[config.mk]
export PLATFORM = ihp-sg13g2
export DESIGN_NAME = uart_cmd_parser
export DESIGN_NICKNAME = d
export VERILOG_FILES = /design/src/rtl/uart_cmd_pkg.sv /design/src/rtl/uart_cmd_parser_ascii_to_digit.sv /design/src/rtl/uart_cmd_parser.sv
export SDC_FILE = /design/constraint.sdc
export NUM_CORES = 1
export LEC_CHECK = 0
export ABC_AREA = 1
export BUFFER_PORTS_ARGS = -buffer_cell sg13g2_buf_2
export CORE_MARGIN = 25
export CORE_UTILIZATION = 44
export CTS_BUF_LIST = sg13g2_buf_2
export DETAILED_ROUTE_END_ITERATION = 12
export GPL_TIMING_DRIVEN = 0
export PLACE_DENSITY = 0.63
export SYNTH_ARGS = -nofsm -noshare
export SYNTH_HDL_FRONTEND = slang
export SYNTH_HIERARCHICAL = 1
export SYNTH_SLANG_ARGS = --single-unit
[constraint.sdc]
create_clock -name clk -period 6.65 [get_ports clk]
set_input_delay 0.665 -clock clk [delete_from_list [all_inputs] [get_ports clk]]
set_output_delay 0.665 -clock clk [all_outputs]
set_load 0.005 [all_outputs]
[src/rtl/uart_cmd_pkg.sv]
// Shared definitions for the UART command-line parser.
// Holds the ASCII constants, the FSM state type and the command keywords.
// Keywords are packed with the first character in the most significant byte.
package uart_cmd_pkg;

  localparam logic [7:0] ASC_LF = 8'h0A;
  localparam logic [7:0] ASC_CR = 8'h0D;
  localparam logic [7:0] ASC_SP = 8'h20;
  localparam logic [7:0] ASC_0  = 8'h30;
  localparam logic [7:0] ASC_9  = 8'h39;

  typedef enum logic [1:0] {
    ST_RECV,
    ST_DECODE,
    ST_NUM
  } state_e;

  localparam logic [31:0] KW_TEMP = "temp";
  localparam logic [31:0] KW_HUMI = "humi";
  localparam logic [23:0] KW_CLR  = "clr";
  localparam logic [23:0] KW_TH   = {"th", ASC_SP};

  function automatic logic is_term(input logic [7:0] b);
    return (b == ASC_LF) || (b == ASC_CR);
  endfunction

endpackage

[src/rtl/uart_cmd_parser_ascii_to_digit.sv]
// ascii_to_digit: combinational ASCII decimal digit decoder.
// Ports:
//   ch       in  8  ASCII byte
//   is_digit out 1  high when ch is '0'..'9'
//   value    out 4  numeric value of ch (meaningful only when is_digit)
module ascii_to_digit
  import uart_cmd_pkg::*;
(
  input  logic [7:0] ch,
  output logic       is_digit,
  output logic [3:0] value
);

  always_comb begin
    is_digit = (ch >= ASC_0) && (ch <= ASC_9);
    // '0' is 8'h30, so the low nibble of a digit is its value
    value    = ch[3:0];
  end

endmodule

[src/rtl/uart_cmd_parser.sv]
// uart_cmd_parser: assembles newline-terminated ASCII command lines from the
// UART receiver and decodes them into one-cycle control pulses.
// Commands: "temp", "humi", "clr", "th <0..255>" (1..3 digits).
// Optional build macro UART_CMD_CASE_FOLD_EN: fold 'A'..'Z' to lowercase
// before buffering.
// Ports:
//   clk, reset        clock, synchronous active-high reset
//   rx_done, rx_data  received byte strobe and data
//   o_temp_start      pulse on "temp"
//   o_humi_start      pulse on "humi"
//   o_clr             pulse on "clr"
//   o_thresh          last accepted threshold
//   o_thresh_valid    pulse when o_thresh updates
//   o_cmd_err         pulse on unknown/malformed/overflowed line
//   o_busy            decoding in progress; incoming bytes are dropped
module uart_cmd_parser
  import uart_cmd_pkg::*;
#(
  parameter int MAX_LEN = 8
) (
  input  logic       clk,
  input  logic       reset,
  input  logic       rx_done,
  input  logic [7:0] rx_data,
  output logic       o_temp_start,
  output logic       o_humi_start,
  output logic       o_clr,
  output logic [7:0] o_thresh,
  output logic       o_thresh_valid,
  output logic       o_cmd_err,
  output logic       o_busy
);

  localparam int LW = $clog2(MAX_LEN + 1);
  localparam int IW = $clog2(MAX_LEN);
  localparam logic [LW-1:0] MAX_LEN_L = LW'(MAX_LEN);

  state_e          state_q, state_d;
  logic [LW-1:0]   len_q, len_d;
  logic            ovf_q, ovf_d;
  logic [IW-1:0]   idx_q, idx_d;
  logic [7:0]      acc_q, acc_d;
  logic [7:0]      thresh_q, thresh_d;
  logic            temp_q, temp_d;
  logic            humi_q, humi_d;
  logic            clr_q, clr_d;
  logic            tv_q, tv_d;
  logic            err_q, err_d;
  logic [7:0]      line_q [MAX_LEN];
  logic [7:0]      line_d [MAX_LEN];

  logic [7:0]      rx_byte;
  logic [31:0]     head4;
  logic            dig_ok;
  logic [3:0]      dig_val;
  logic [9:0]      acc_next;
  logic            last_digit;

  always_comb begin
    rx_byte = rx_data;
`ifdef UART_CMD_CASE_FOLD_EN
    if (rx_data >= 8'h41 && rx_data <= 8'h5A) rx_byte = rx_data | 8'h20;
`endif
  end

  ascii_to_digit u_digit (
    .ch       (line_q[idx_q]),
    .is_digit (dig_ok),
    .value    (dig_val)
  );

  always_comb begin
    head4      = {line_q[0], line_q[1], line_q[2], line_q[3]};
    // at most three digits reach here, so 10 bits never wrap
    acc_next   = 10'(acc_q) * 10'd10 + 10'(dig_val);
    last_digit = (LW'(idx_q) == len_q - LW'(1));
  end

  always_comb begin
    state_d  = state_q;
    len_d    = len_q;
    ovf_d    = ovf_q;
    idx_d    = idx_q;
    acc_d    = acc_q;
    thresh_d = thresh_q;
    line_d   = line_q;
    temp_d   = 1'b0;
    humi_d   = 1'b0;
    clr_d    = 1'b0;
    tv_d     = 1'b0;
    err_d    = 1'b0;

    case (state_q)
      ST_RECV: begin
        if (rx_done) begin
          if (is_term(rx_byte)) begin
            // empty line (e.g. the LF of CR/LF) is swallowed
            if (len_q != '0 || ovf_q) state_d = ST_DECODE;
          end else if (len_q < MAX_LEN_L) begin
            line_d[len_q[IW-1:0]] = rx_byte;
            len_d = len_q + LW'(1);
          end else begin
            ovf_d = 1'b1;
          end
        end
      end

      ST_DECODE: begin
        state_d = ST_RECV;
        len_d   = '0;
        ovf_d   = 1'b0;
        if (ovf_q) begin
          err_d = 1'b1;
        end else if (len_q == LW'(4) && head4 == KW_TEMP) begin
          temp_d = 1'b1;
        end else if (len_q == LW'(4) && head4 == KW_HUMI) begin
          humi_d = 1'b1;
        end else if (len_q == LW'(3) && head4[31:8] == KW_CLR) begin
          clr_d = 1'b1;
        end else if (len_q >= LW'(4) && len_q <= LW'(6) && head4[31:8] == KW_TH) begin
          state_d = ST_NUM;
          len_d   = len_q;
          idx_d   = IW'(3);
          acc_d   = '0;
        end else begin
          err_d = 1'b1;
        end
      end

      ST_NUM: begin
        if (!dig_ok || acc_next > 10'd255) begin
          err_d   = 1'b1;
          state_d = ST_RECV;
          len_d   = '0;
        end else if (last_digit) begin
          thresh_d = acc_next[7:0];
          tv_d     = 1'b1;
          state_d  = ST_RECV;
          len_d    = '0;
        end else begin
          acc_d = acc_next[7:0];
          idx_d = idx_q + IW'(1);
        end
      end

      default: begin
        state_d = ST_RECV;
        len_d   = '0;
        ovf_d   = 1'b0;
      end
    endcase
  end

  always_ff @(posedge clk) begin
    if (reset) begin
      state_q  <= ST_RECV;
      len_q    <= '0;
      ovf_q    <= 1'b0;
      idx_q    <= '0;
      acc_q    <= '0;
      thresh_q <= '0;
      temp_q   <= 1'b0;
      humi_q   <= 1'b0;
      clr_q    <= 1'b0;
      tv_q     <= 1'b0;
      err_q    <= 1'b0;
    end else begin
      state_q  <= state_d;
      len_q    <= len_d;
      ovf_q    <= ovf_d;
      idx_q    <= idx_d;
      acc_q    <= acc_d;
      thresh_q <= thresh_d;
      temp_q   <= temp_d;
      humi_q   <= humi_d;
      clr_q    <= clr_d;
      tv_q     <= tv_d;
      err_q    <= err_d;
    end
  end

  // line contents are don't-care after reset
  always_ff @(posedge clk) begin
    line_q <= line_d;
  end

  always_comb begin
    o_temp_start   = temp_q;
    o_humi_start   = humi_q;
    o_clr          = clr_q;
    o_thresh       = thresh_q;
    o_thresh_valid = tv_q;
    o_cmd_err      = err_q;
    o_busy         = (state_q != ST_RECV);
  end

endmodule

### Word level (Yosys, flattened, before mapping)

Cells that the tools add are included.

| operators by class | value |
|---|---|
| add/sub/neg operators | 4 |
| multipliers | 1 |
| order comparisons | 9 |
| eq/ne operators | 26 |
| multiplexer cells | 59 |
| bitwise logic cells | 6 |
| reduce and logical (&&, ||, !) cells | 25 |

Operators by type and width:

| operator | number |
|---|---|
| $mux W8 | 10 |
| $bwmux W64 | 1 |
| $eq A32 B31 Y1 const B | 2 |
| $eq A24 B23 Y1 const B | 2 |
| $mux W4 | 10 |
| $ne A2 B2 Y1 const B | 13 |
| $bmux W8 S3 | 1 |
| $demux W8 S3 | 1 |
| $mux W3 | 7 |
| $mux W2 | 10 |
| $eq A8 B4 Y1 const B | 2 |
| $pmux W8 S2 | 1 |
| $mux W1 | 13 |
| $pmux W4 S3 | 1 |
| $reduce_and A4 Y1 | 3 |
| $add A10 B4 Y10 | 1 |
| $gt A10 B8 Y1 const B | 1 |
| $mul A8 B3 Y9 const B | 1 |
| $ge A4 B4 Y1 const B | 2 |
| $ge A8 B6 Y1 const B | 1 |
| $le A8 B6 Y1 const B | 1 |
| $not A3 Y4 | 2 |
| $reduce_and A8 Y1 | 1 |
| $logic_and A1 B1 Y1 | 7 |
| other kinds (28) | 36 |

| word-level totals | value |
|---|---|
| register bits after elaboration | 95 |
| input port bits | 11 |
| logic and storage cells | 149 |

### Depth between registers and ports, before layout

Gate-level depths: netlist of the first run.

| logic depth | value |
|---|---|
| depth in word-level cells | 10 |
| gate-level depth with buffers | 25 |

### Modules after synthesis

The synthesis of the first run kept the hierarchy.

Modules (own cells, without submodules):

| module | instances | cells an instance | area an instance (sq um) | sequential area each (sq um) |
|---|---|---|---|---|
| uart_cmd_parser | 1 | 639 | 9,409.4 | 4,653.9 |
| ascii_to_digit | 1 | 11 | 103.4 | 0.0 |

### Worst setup path after synthesis of the first run

Ideal clock, no wire load.

| path | value |
|---|---|
| path type | register -> register |
| start | register idx_q[2] |
| end | register acc_q[4] |
| arrival time | 2.320 ns |
| required time | 6.528 ns |
| setup slack | 4.208 ns |
| cell stages (with the launch flop) | 25 |
| period minus slack after synthesis | 2.442 ns |
| path through | dfrbpq_1 -> buf_1 -> inv_1 -> buf_1 -> buf_1 -> o21ai_1 -> nand3b_1 -> buf_1 -> xnor2_1 -> nor2_1 -> a21oi_1 -> nor2_2 -> nor2_2 -> nor2_2 -> nand2_2 -> nor2b_2 -> nand2_2 -> nor2_1 -> nand2b_2 -> nand4_1 -> nand2_2 -> buf_8 -> buf_16 -> o21ai_1 -> nor2_1 |

| between the ends | value |
|---|---|
| word-level cells in the longest chain between the ends | 10 |

Ends and longest elaborated chain:

| element | RTL line | text |
|---|---|---|
| start: declaration | uart_cmd_parser.sv:41 | `logic [IW-1:0] idx_q, idx_d;` |
| start signal: assignment | uart_cmd_parser.sv:171 | `idx_q <= idx_d;` |
| $not A3 Y4 (not written as such) * | uart_cmd_parser.sv:67 | `.ch (line_q[idx_q]),` |
| $bmux W8 S3 * | uart_cmd_parser.sv:67 |  |
| $mux W8 (not written as such) * (2 in series) | uart_cmd_parser.sv:67 |  |
| named net dig_val[2] | uart_cmd_parser.sv:55 | `logic [3:0] dig_val;` |
| parallel branches: the longest is 6 deep, another holds $add A10 B4 Y10 | n/a |  |
| end signal: assignment | uart_cmd_parser.sv:160 | `acc_q <= '0;` |
| end signal: assignment | uart_cmd_parser.sv:172 | `acc_q <= acc_d;` |
| end: declaration | uart_cmd_parser.sv:42 | `logic [7:0] acc_q, acc_d;` |

Mark *: on every way through the listed nets, which the timed path passes. The select of a mux whose other input is x is not followed.
A chain may end at the register's enable or synchronous reset.

### Worst setup path after layout of the first run

| path | value |
|---|---|
| start | register idx_q[2] |
| end | register acc_q[1] |

| between the ends | value |
|---|---|
| word-level cells in the longest chain between the ends | 10 |

Ends and longest elaborated chain:

| element | RTL line | text |
|---|---|---|
| $not A3 Y4 (not written as such) * | uart_cmd_parser.sv:67 |  |
| $bmux W8 S3 * | uart_cmd_parser.sv:67 |  |
| $mux W8 (not written as such) * (2 in series) | uart_cmd_parser.sv:67 |  |
| named net dig_val[2] | uart_cmd_parser.sv:55 |  |
| parallel branches: the longest is 3 deep, another holds $add A10 B4 Y10 | n/a |  |
| $logic_or A1 B1 Y1 * | uart_cmd_parser.sv:131 | `if (!dig_ok \|\| acc_next > 10'd255) begin` |
| $ne A2 B2 Y1 (no source line) * | n/a |  |
| $reduce_and A8 Y1 (no source line) * | n/a |  |

Marked as above.

==> results_dict.tcl, run 1 <==
set metrics [dict create \
    cpMostUsedCell "buf_1" \
    fin_cells 814 \
    crit_type "flop to flop" \
    nets 826 \
    max-cap-violations 0 \
    synth_top_area_cell "dfrbpq_1" \
    h-tree-depth 4 \
    synthMuxAreaShare_pct 0 \
    hp-start "o_thresh[3]$_SDFFE_PP0P_" \
    ys.warnings.count 4 \
    hold_buffers 0 \
    fin_ws_ns 2.87 \
    hold_path.class "flop to flop" \
    vias 4720 \
    yosys-top-cells-area "dfrbpq_1 (49%), o21ai_1 (11%), nand2_1 (8.6%)" \
    yosysUniqueCellTypes 34 \
    postLayoutCellArea_mm2 0.0108 \
    slowest_delay_ns 0.22 \
    max_freq_mhz 265 \
    grt_pass1_vias 4770 \
    synth_cells 650 \
    p_int_mw 0.930 \
    power_density_mw_per_mm2 108 \
    dp.cells 796 \
    holdPathEnd "o_thresh[3]$_SDFFE_PP0P_" \
    synth-main-ff-cell "dfrbpq_1" \
    grt_max_degree 17 \
    cts_sinks 95 \
    die_w_um 197 \
    syn_area_mm2 0.00951 \
    drt_iter0_drc 261 \
    synth_seq_cells 95 \
    num_io_pins 25 \
    synth-compound-area-share_pct 17.0 \
    violations "fanout limit" \
    comb_power_share_pct 10.3 \
    rsz0062_at_grt "false" \
    synth_top_cell_area_share_pct 48.9 \
    clk_pin_slew_ns 0.08 \
    whs_path_depth 2 \
    cp-end-kind "flop" \
    r2r-end "acc_q[1]$_SDFFE_PP0P_" \
    antenna_found_initial 0 \
    finalClockSkew_ns 0.0149 \
    core_area_mm2 0.0210 \
    hpwl_um 15800 \
    p_seq_share_pct 75.0 \
    drive_gt1_share_pct 9.71 \
    drt-total-wl_um 20200 \
    crit_fanout 8 \
    seq_area_frac_synth_pct 48.9 \
    place_congestion 0.488 \
    status "finished with violations" \
    fin_crit_ns 3.78 \
    required_ns 6.88 \
    cp_slowest_cell "buf_1" \
    clock_path_buffers 2 \
    r2r-start "idx_q[2]$_SDFFE_PP0P_" \
    synth-simple-area-share_pct 21.4 \
    start_util_pct 45.2 \
    numCtsBuffers 17 \
    start_kind "flop" \
    synth_commonest_cells "o21ai_1 (119), nand2_1 (113), dfrbpq_1 (95), inv_1 (74), a21oi_1 (52)" \
    clock_latency_ns 0.36 \
    die_area_mm2 0.0388 \
    rows 38 \
    synth_comb_area_leader "simple AND/OR/NAND/NOR gates" \
    portBuffers 23 \
    p_sw_mw 0.229 \
    setup_tns_ns 0 \
    grt_usage_pct 7.23 \
    drc 0 \
    die_y_um 197 \
    setup_viol 0 \
    cp_data_arrival_time_ns 4.01 \
    grt_pass1_wl_um 31800 \
    ant_nets 0 \
    post-route-util_pct 51.2 \
    rrSetupSlack_ns 2.87 \
    max_slew_margin_pct 87.5 \
    power_frac_clock_pct 14.7 \
    tritoncts "done" \
    wl_per_cell_um 24.9 \
    power.leakage_nw 668 \
    swShare_pct 19.8 \
    antenna_cells 0 \
    post_cts_resized 0 \
    cts_setup_buffers 0 \
    place_ws_ns 2.88 \
    slew_viol_final 0 \
    period_share_pct 56.8 \
    drv_fanout 1 \
    clockRootBuffer "buf_2" \
    hold_viol 0 \
    area_delta_synth_final_pct 13.3 \
    peakVddDrop_uv 1070 \
    synth_xor_area_share_pct 4.12 \
    avgViaCountPerCell 5.80 \
    rr_worst_depth 29 \
    avgSynthCellArea_um2 14.6 \
    dr.pass1.iters 4 \
    overflow 0 \
    taps 0 \
    yosysMostFrequentCell "o21ai_1" \
    tightest_slew_ns 0.312 \
    place_area_mm2 0.0106 \
]
==> cells in the final DEF (no fill, tap or decap), types with 2 or more instances in the layout <==
cell type / Yosys / layout
nor3_2: 2 / 2
inv_4: 2 / 2
nand2_2: 12 / 12
nor2_2: 7 / 7
nor2b_1: 7 / 7
inv_1: 74 / 75
nand3_1: 10 / 10
buf_8: 4 / 4
nand2_1: 113 / 113
o21ai_1: 119 / 119
xnor2_1: 16 / 16
dfrbpq_1: 95 / 95
a21o_1: 3 / 3
nor4_1: 11 / 11
nor2_1: 31 / 31
inv_2: 2 / 2
and2_1: 2 / 2
buf_2: 4 / 44
nand2b_1: 9 / 9
tiehi: 1 / 95
buf_1: 25 / 54
nand3b_1: 7 / 7
a21oi_1: 52 / 52
xor2_1: 11 / 11
nor3_1: 11 / 11
nor2b_2: 2 / 2
nand4_1: 11 / 11
==> metal layers <==
metal / up-vias / GRT usage [%] / share of wire [%] / wire [um]
Metal5: - / 0 / 0.16 / 33
Metal4: 2 / 0.239 / 4.6 / 932
Metal3: 138 / 11.5 / 45 / 9040
Metal2: 2146 / 17.9 / 51 / 10200
Metal1: 2434 / - / - / -
==> how the worst max path moves through the flow <==
stage	depth (start not counted)	startpoint	slack, ns	to
6_report	29	idx_q[2]$_SDFFE_PP0P_	2.87	acc_q[1]$_SDFFE_PP0P_
5_1_grt	29	idx_q[2]$_SDFFE_PP0P_	2.43	acc_q[1]$_SDFFE_PP0P_
4_1_cts	29	idx_q[2]$_SDFFE_PP0P_	2.84	acc_q[1]$_SDFFE_PP0P_
3_5_place_dp	29	idx_q[2]$_SDFFE_PP0P_	2.88	acc_q[1]$_SDFFE_PP0P_
3_3_place_gp	24	idx_q[2]$_SDFFE_PP0P_	3.69	acc_q[3]$_SDFFE_PP0P_
2_1_floorplan	24	idx_q[2]$_SDFFE_PP0P_	4.21	acc_q[4]$_SDFFE_PP0P_
==> power by group through the flow <==
stage                     combinational [mW]  sequential [mW]  clock, mW
after floorplan                       0.0853            0.872          0
after global placement                 0.111            0.884          0
after detailed placement               0.117            0.886          0
after CTS                              0.117            0.869      0.177
after global routing                   0.137            0.872      0.198
final                                  0.119            0.870      0.171
==> cell type report <==
class	count	area, um^2
Clock buffer	17	154
Timing Repair Buffer	52	419
Multi-Input combinational cell	441	4040
Fill cell	1281	10300
Sequential cell	95	4650
Clock inverter	1	5.44
Buffer	35	372
Tie cell	95	689
Inverter	78	439
==> per-stage QoR <==
| stage | power, mW | hold slack, ns |
|---|---|---|
| after CTS | 1.16 | 0.301 |
| final | 1.16 | 0.294 |
| after global placement | 0.996 | 0.277 |
| after global routing | 1.21 | 0.323 |
| after floorplan | 0.958 | 0.266 |
| after detailed placement | 1.00 | 0.279 |
==> worst max-delay path, delay by kind of cell, from the launching register on <==
kind            cells  cell delay, ns
compound gates      3            0.28
xor+xnor            1            0.12
buf+inv            12            1.89
flops               1            0.19
simple gates       13            1.16
==> cell families after synthesis <==
kind of cell | after synthesis
and+or+nand+nor | 238
AOI/OAI and AO/OA | 176
buffers and inverters | 113
DFF | 95
xor gates and xnor gates | 27
other | 1
==> sequential cells by signal (all words and copies together), names as in the netlist, 2 cells and up <==
name	count
acc_q	8
o_thresh	8
line_q	32
len_q	4
head4	32
idx_q	3
state_q	2
Note: power is estimated with default switching activity, not from simulation.
==> inputs of run 2 (changes only) <==
--- a/config.mk
+++ b/config.mk
@@ -12,7 +12,7 @@
 export CTS_BUF_LIST = sg13g2_buf_2
 export DETAILED_ROUTE_END_ITERATION = 12
 export GPL_TIMING_DRIVEN = 0
-export PLACE_DENSITY = 0.63
+export PLACE_DENSITY = 0.65
 export SYNTH_ARGS = -nofsm -noshare
 export SYNTH_HDL_FRONTEND = slang
 export SYNTH_HIERARCHICAL = 1
==> constraint.sdc (replaced) <==
create_clock -name clk -period 3.1 [get_ports clk]
set_input_delay 0.31 -clock clk [delete_from_list [all_inputs] [get_ports clk]]
set_output_delay 0.31 -clock clk [all_outputs]
set_load 0.005 [all_outputs]
==> run 2 against run 1 <==
Against the previous run:
- the flow still finishes with violations (fanout limit)
- via count fell by 1.0%
- maximum frequency grew 31%
- cell area grew 0.59%
- die area stayed put
- register-to-register slack worse by 2.7 ns
- first-iteration DRC count up 2.7%
- largest cell class unchanged
==> results_dict.tcl, run 2 (synthesized netlist as in run 1, its figures left out) <==
set metrics [dict create \
    status "finished with violations" \
    violations "fanout limit" \
    die_area_mm2 0.0388 \
    comb_power_share_pct 10.3 \
    drt-total-wl_um 19900 \
    rsz0062_at_grt "false" \
    die_w_um 197 \
    swShare_pct 19.8 \
    numCtsBuffers 17 \
    metal4_wirelength_um 873 \
    p_int_mw 2.00 \
    slew_viol_final 0 \
    r2r-end "acc_q[1]$_SDFFE_PP0P_" \
    num_io_pins 25 \
    cp-end-kind "flop" \
    ant_nets 0 \
    start_util_pct 45.2 \
    overflow 0 \
    grt_pass1_wl_um 31200 \
    h-tree-depth 4 \
    hold_viol 0 \
    dr.pass1.iters 5 \
    hp-start "rx_done" \
    antenna_cells 0 \
    cp_data_arrival_time_ns 3.13 \
    endpoint "acc_q[1]$_SDFFE_PP0P_" \
    power_density_mw_per_mm2 230 \
    grt_usage_pct 7.07 \
    place_ws_ns -0.662 \
    r2r-start "idx_q[2]$_SDFFE_PP0P_" \
    power.leakage_nw 673 \
    mostFrequentLayoutCells "o21ai_1 (119), nand2_1 (113), tiehi (95)" \
    hold_buffers 0 \
    tritoncts "done" \
    rows 38 \
    power_frac_clock_pct 14.6 \
    rrSetupSlack_ns 0.21 \
    metal3_usage_pct 11.2 \
    drt_iter0_drc 268 \
    tightest_slew_ns 0.291 \
    max_slew_margin_pct 88.4 \
    setup_tns_ns 0 \
    fin_crit_ns 2.89 \
    place_congestion 0.487 \
    peakVddDrop_uv 3060 \
    die_y_um 197 \
    final_common_cell "o21ai_1" \
    startpoint "idx_q[2]$_SDFFE_PP0P_" \
    top_usage_layer "Metal2" \
    area_delta_synth_final_pct 13.9 \
    crit_fanout 8 \
    core_area_mm2 0.0210 \
    fin_ws_ns 0.214 \
    period_share_pct 93.1 \
    grt_max_degree 17 \
    drv_fanout 1 \
    setup_viol 0 \
    fin_total_pwr_mw 2.49 \
    avgViaCountPerCell 5.73 \
    grtUsagemetal2_pct 17.7 \
    whs_path_depth 3 \
    crit_type "flop to flop" \
    clock_path_buffers 2 \
    p_sw_mw 0.492 \
    max_freq_mhz 346 \
    finalClockSkew_ns 0.00852 \
    use_metal4_pct 0.136 \
    wl_metal3_um 8760 \
    drive_gt1_share_pct 11.0 \
    portBuffers 23 \
    p_seq_share_pct 75.0 \
    taps 0 \
    required_ns 3.34 \
    hold_path.class "primary input to flop" \
    start_kind "flop" \
    post-route-util_pct 51.5 \
    cts_sinks 95 \
    grt_pass1_vias 4732 \
    drc 0 \
    wl_per_cell_um 24.5 \
    clock_latency_ns 0.36 \
    hpwl_um 15700 \
    metal2Wirelength_um 10300 \
    max-cap-violations 0 \
    vias 4673 \
    rr_worst_depth 27 \
    nets 827 \
    clk_pin_slew_ns 0.08 \
    clockRootBuffer "buf_2" \
    antenna_found_initial 0 \
]
run 2: power groups by stage:
stage	registers (mW)	clock network, mW	logic (mW)
global route	1.87	0.422	0.290
CTS	1.86	0.380	0.251
finish	1.87	0.364	0.257
detailed placement	1.90	0	0.249
floorplan	1.87	0	0.183
global placement	1.90	0	0.237
run 2: metal layers:
metal   vias up  part of all wire, %
Metal1     2433                    -
Metal2     2095                   52
Metal3      141                   44
Metal4        4                  4.4
Metal5        -                0.030
run 2: critical path: stages, from the launching register on:
cell      delay, ns
dfrbpq_2       0.21
buf_8          0.09
inv_2          0.08
buf_2          0.12
buf_4          0.12
buf_1          0.11
buf_4          0.13
a21o_1         0.11
nand3b_1       0.13
buf_1          0.10
inv_1          0.06
xnor2_1        0.12
nor2_2         0.09
nor2_2         0.06
nor2_2         0.08
nand2_2        0.08
nor2b_2        0.08
nand2_2        0.06
nor2_1         0.06
nand2b_2       0.10
nand4_1        0.16
nand2_2        0.07
buf_8          0.08
buf_4          0.12
buf_16         0.09
buf_4          0.11
o21ai_1        0.07
nor2_1         0.07
run 2: metrics by stage:
step                hold WS, ns  cells  instance area (um^2)
CTS                      0.0997    816                 10800
finish                    0.129    815                 10800
global route             0.0666    815                 10800
detailed placement        0.278    796                 10600
global placement          0.277    767                 10400
floorplan                 0.266    744                 10200
run 2: worst min path at each step:
stage	to
6_report	state_q[0]$_SDFFE_PP0P_
5_1_grt	state_q[0]$_SDFFE_PP0P_
4_1_cts	state_q[0]$_SDFFE_PP0P_
3_5_place_dp	o_thresh[3]$_SDFFE_PP0P_
3_3_place_gp	o_thresh[3]$_SDFFE_PP0P_
2_1_floorplan	line_q[20]$_DFFE_PP_
run 2: final cells by class:
class	instances	area [um^2]
buffer	33	359
clock buffer	17	154
clock inverter	1	5.44
fill	1255	10200
inverter	78	443
multi-input combinational	441	4040
sequential	95	4660
tie	95	689
timing repair buffer	55	488
run 2: timing repair:
action / 4_1_cts / 5_1_grt
hold endpoints to repair: 0 / 0
endpoints found under the setup margin: 24 / 19
pin swaps: 2 / 2
gates resized for setup: 9 / 8
setup buffers: 2 / 1
==> inputs of run 3 (changes only) <==
--- a/config.mk
+++ b/config.mk
@@ -8,11 +8,10 @@
 export ABC_AREA = 1
 export BUFFER_PORTS_ARGS = -buffer_cell sg13g2_buf_2
 export CORE_MARGIN = 25
-export CORE_UTILIZATION = 44
+export CORE_UTILIZATION = 50
 export CTS_BUF_LIST = sg13g2_buf_2
 export DETAILED_ROUTE_END_ITERATION = 12
-export GPL_TIMING_DRIVEN = 0
-export PLACE_DENSITY = 0.65
+export PLACE_DENSITY = 0.73
 export SYNTH_ARGS = -nofsm -noshare
 export SYNTH_HDL_FRONTEND = slang
 export SYNTH_HIERARCHICAL = 1
==> run 3 against run 2 <==
Against the previous run:
- the flow still finishes with violations (fanout limit)
- hold slack improved by 0.013 ns
- clock power rose by 2%
- sequential cell count did not move
- count of clock-buffer cells in the layout did not move
- power fell by 0.16%
- global-route usage barely moved
- critical endpoint is now idx_q[0]$_SDFFE_PP0P_
- largest cell class unchanged
- largest power group unchanged
- highest routed layer unchanged
==> results_dict.tcl, run 3 (synthesized netlist as in run 1, its figures left out) <==
set metrics [dict create \
    status "finished with violations" \
    drt_iter0_drc 323 \
    dr.pass1.iters 4 \
    taps 0 \
    grt_pass1_wl_um 29300 \
    grt_pass1_vias 4508 \
    drc 0 \
    mostFrequentLayoutCells "o21ai_1 (119), nand2_1 (113), dfrbpq_1 (95), tiehi (95), inv_1 (75)" \
    crit_fanout 8 \
    p_int_mw 1.99 \
    wl_per_cell_um 23.5 \
    fin_total_pwr_mw 2.49 \
    num_io_pins 25 \
    area_delta_synth_final_pct 10.4 \
    tightest_slew_ns 0.374 \
    dp.cells 774 \
    metal3_usage_pct 10.7 \
    numCtsBuffers 17 \
    whs_path_depth 2 \
    ant_nets 0 \
    comb_power_share_pct 9.9 \
    violations "fanout limit" \
    grtUsagemetal2_pct 18.1 \
    start_kind "flop" \
    wl_metal3_um 7950 \
    post_cts_resized 0 \
    start_util_pct 50.9 \
    hold_path.class "primary input to flop" \
    setup_tns_ns 0 \
    die_w_um 188 \
    crit_type "flop to flop" \
    antenna_cells 0 \
    clockRootBuffer "buf_2" \
    final_common_cell "o21ai_1" \
    avgViaCountPerCell 5.93 \
    cp_data_arrival_time_ns 3.00 \
    portBuffers 24 \
    drv_fanout 1 \
    cts_setup_buffers 0 \
    period_share_pct 89.8 \
    power_density_mw_per_mm2 237 \
    grt_max_degree 17 \
    finalClockSkew_ns 0.0130 \
    top_usage_layer "Metal2" \
    place_congestion 0.495 \
    die_area_mm2 0.0353 \
    setup_viol 0 \
    hpwl_um 14800 \
    rsz0062_at_grt "false" \
    p_seq_share_pct 75.1 \
    fin_crit_ns 2.78 \
    metal2Wirelength_um 9340 \
    p_sw_mw 0.494 \
    vias 4695 \
    cp-end-kind "flop" \
    peakVddDrop_uv 3450 \
    power_frac_clock_pct 15.0 \
    nets 804 \
    hold_viol 0 \
    core_area_mm2 0.0187 \
    max-cap-violations 0 \
    die_y_um 188 \
    overflow 0 \
    rr_worst_depth 22 \
    n_fill_cell 1081 \
    clock_path_buffers 2 \
    fin_cells 792 \
    h-tree-depth 4 \
    clk_pin_slew_ns 0.07 \
    hold_buffers 0 \
    slew_viol_final 0 \
    required_ns 3.32 \
    rows 36 \
    swShare_pct 19.9 \
    metal4_wirelength_um 1260 \
    grt_usage_pct 7.08 \
    clock_latency_ns 0.34 \
    drt-total-wl_um 18600 \
    antenna_found_initial 0 \
    use_metal4_pct 0.446 \
    tritoncts "done" \
    power.leakage_nw 541 \
    cts_sinks 95 \
    drive_gt1_share_pct 9.22 \
    max_slew_margin_pct 85.1 \
    max_freq_mhz 359 \
]
==> run 3: per-layer routing <==
metal	vias up	part of all wire (%)
Metal5	-	0.19
Metal4	3	6.8
Metal3	182	43
Metal2	2123	50
Metal1	2387	-
==> run 3: power by group through the flow <==
| stage | sequential (mW) | combinational (mW) | clock, mW |
|---|---|---|---|
| after CTS | 1.86 | 0.240 | 0.382 |
| after detailed placement | 1.90 | 0.239 | 0 |
| after floorplan | 1.87 | 0.183 | 0 |
| final | 1.87 | 0.246 | 0.372 |
| after global routing | 1.87 | 0.276 | 0.427 |
| after global placement | 1.90 | 0.232 | 0 |
==> run 3: final cells by class <==
cell class | count | area, um^2 | area share, %
Sequential cell | 95 | 4650 | 44.3
Multi-Input combinational cell | 441 | 4040 | 38.5
Tie cell | 95 | 689 | 6.56
Timing Repair Buffer | 65 | 521 | 4.96
Inverter | 78 | 439 | 4.18
Clock buffer | 17 | 154 | 1.47
Clock inverter | 1 | 5.44 | 0.0518
==> run 3: path summary, 6_finish.rpt <==
check	from	endpoint	slack, ns
setup / recovery	idx_q[2]$_SDFFE_PP0P_	idx_q[0]$_SDFFE_PP0P_	0.32
hold / removal	reset	o_cmd_err$_SDFF_PP0_	0.14
setup reg to reg	idx_q[2]$_SDFFE_PP0P_	idx_q[0]$_SDFFE_PP0P_	0.32
hold reg to reg	o_thresh[7]$_SDFFE_PP0P_	o_thresh[7]$_SDFFE_PP0P_	0.30
==> run 3: critical path, stage by stage, from the launching register on <==
cell      delay (ns)
dfrbpq_1        0.26
inv_1           0.14
buf_1           0.16
buf_1           0.15
o21ai_1         0.12
nand3b_1        0.20
xnor2_1         0.16
nor2_1          0.07
a21oi_1         0.07
nor2_2          0.07
nor2_2          0.05
nor2_2          0.07
nand2_2         0.07
nor2b_2         0.08
nand2_2         0.06
nor2_1          0.07
nand2b_2        0.11
nand4_1         0.22
nand2_2         0.11
buf_1           0.18
inv_2           0.09
nor3_2          0.08
nor2_1          0.06
==> run 3: per-stage QoR <==
step / hold slack [ns] / setup WS (ns) / cell area, um^2 / util [%]
2_1_floorplan: 0.266 / 0.658 / 10200 / -
3_3_place_gp: 0.279 / 0.554 / 10300 / 55.4
3_5_place_dp: 0.283 / 0.392 / 10300 / 55.4
4_1_cts: 0.120 / 0.376 / 10500 / 56.2
5_1_grt: 0.0846 / 0.0166 / 10500 / 56.2
6_report: 0.142 / 0.316 / 10500 / 56.2
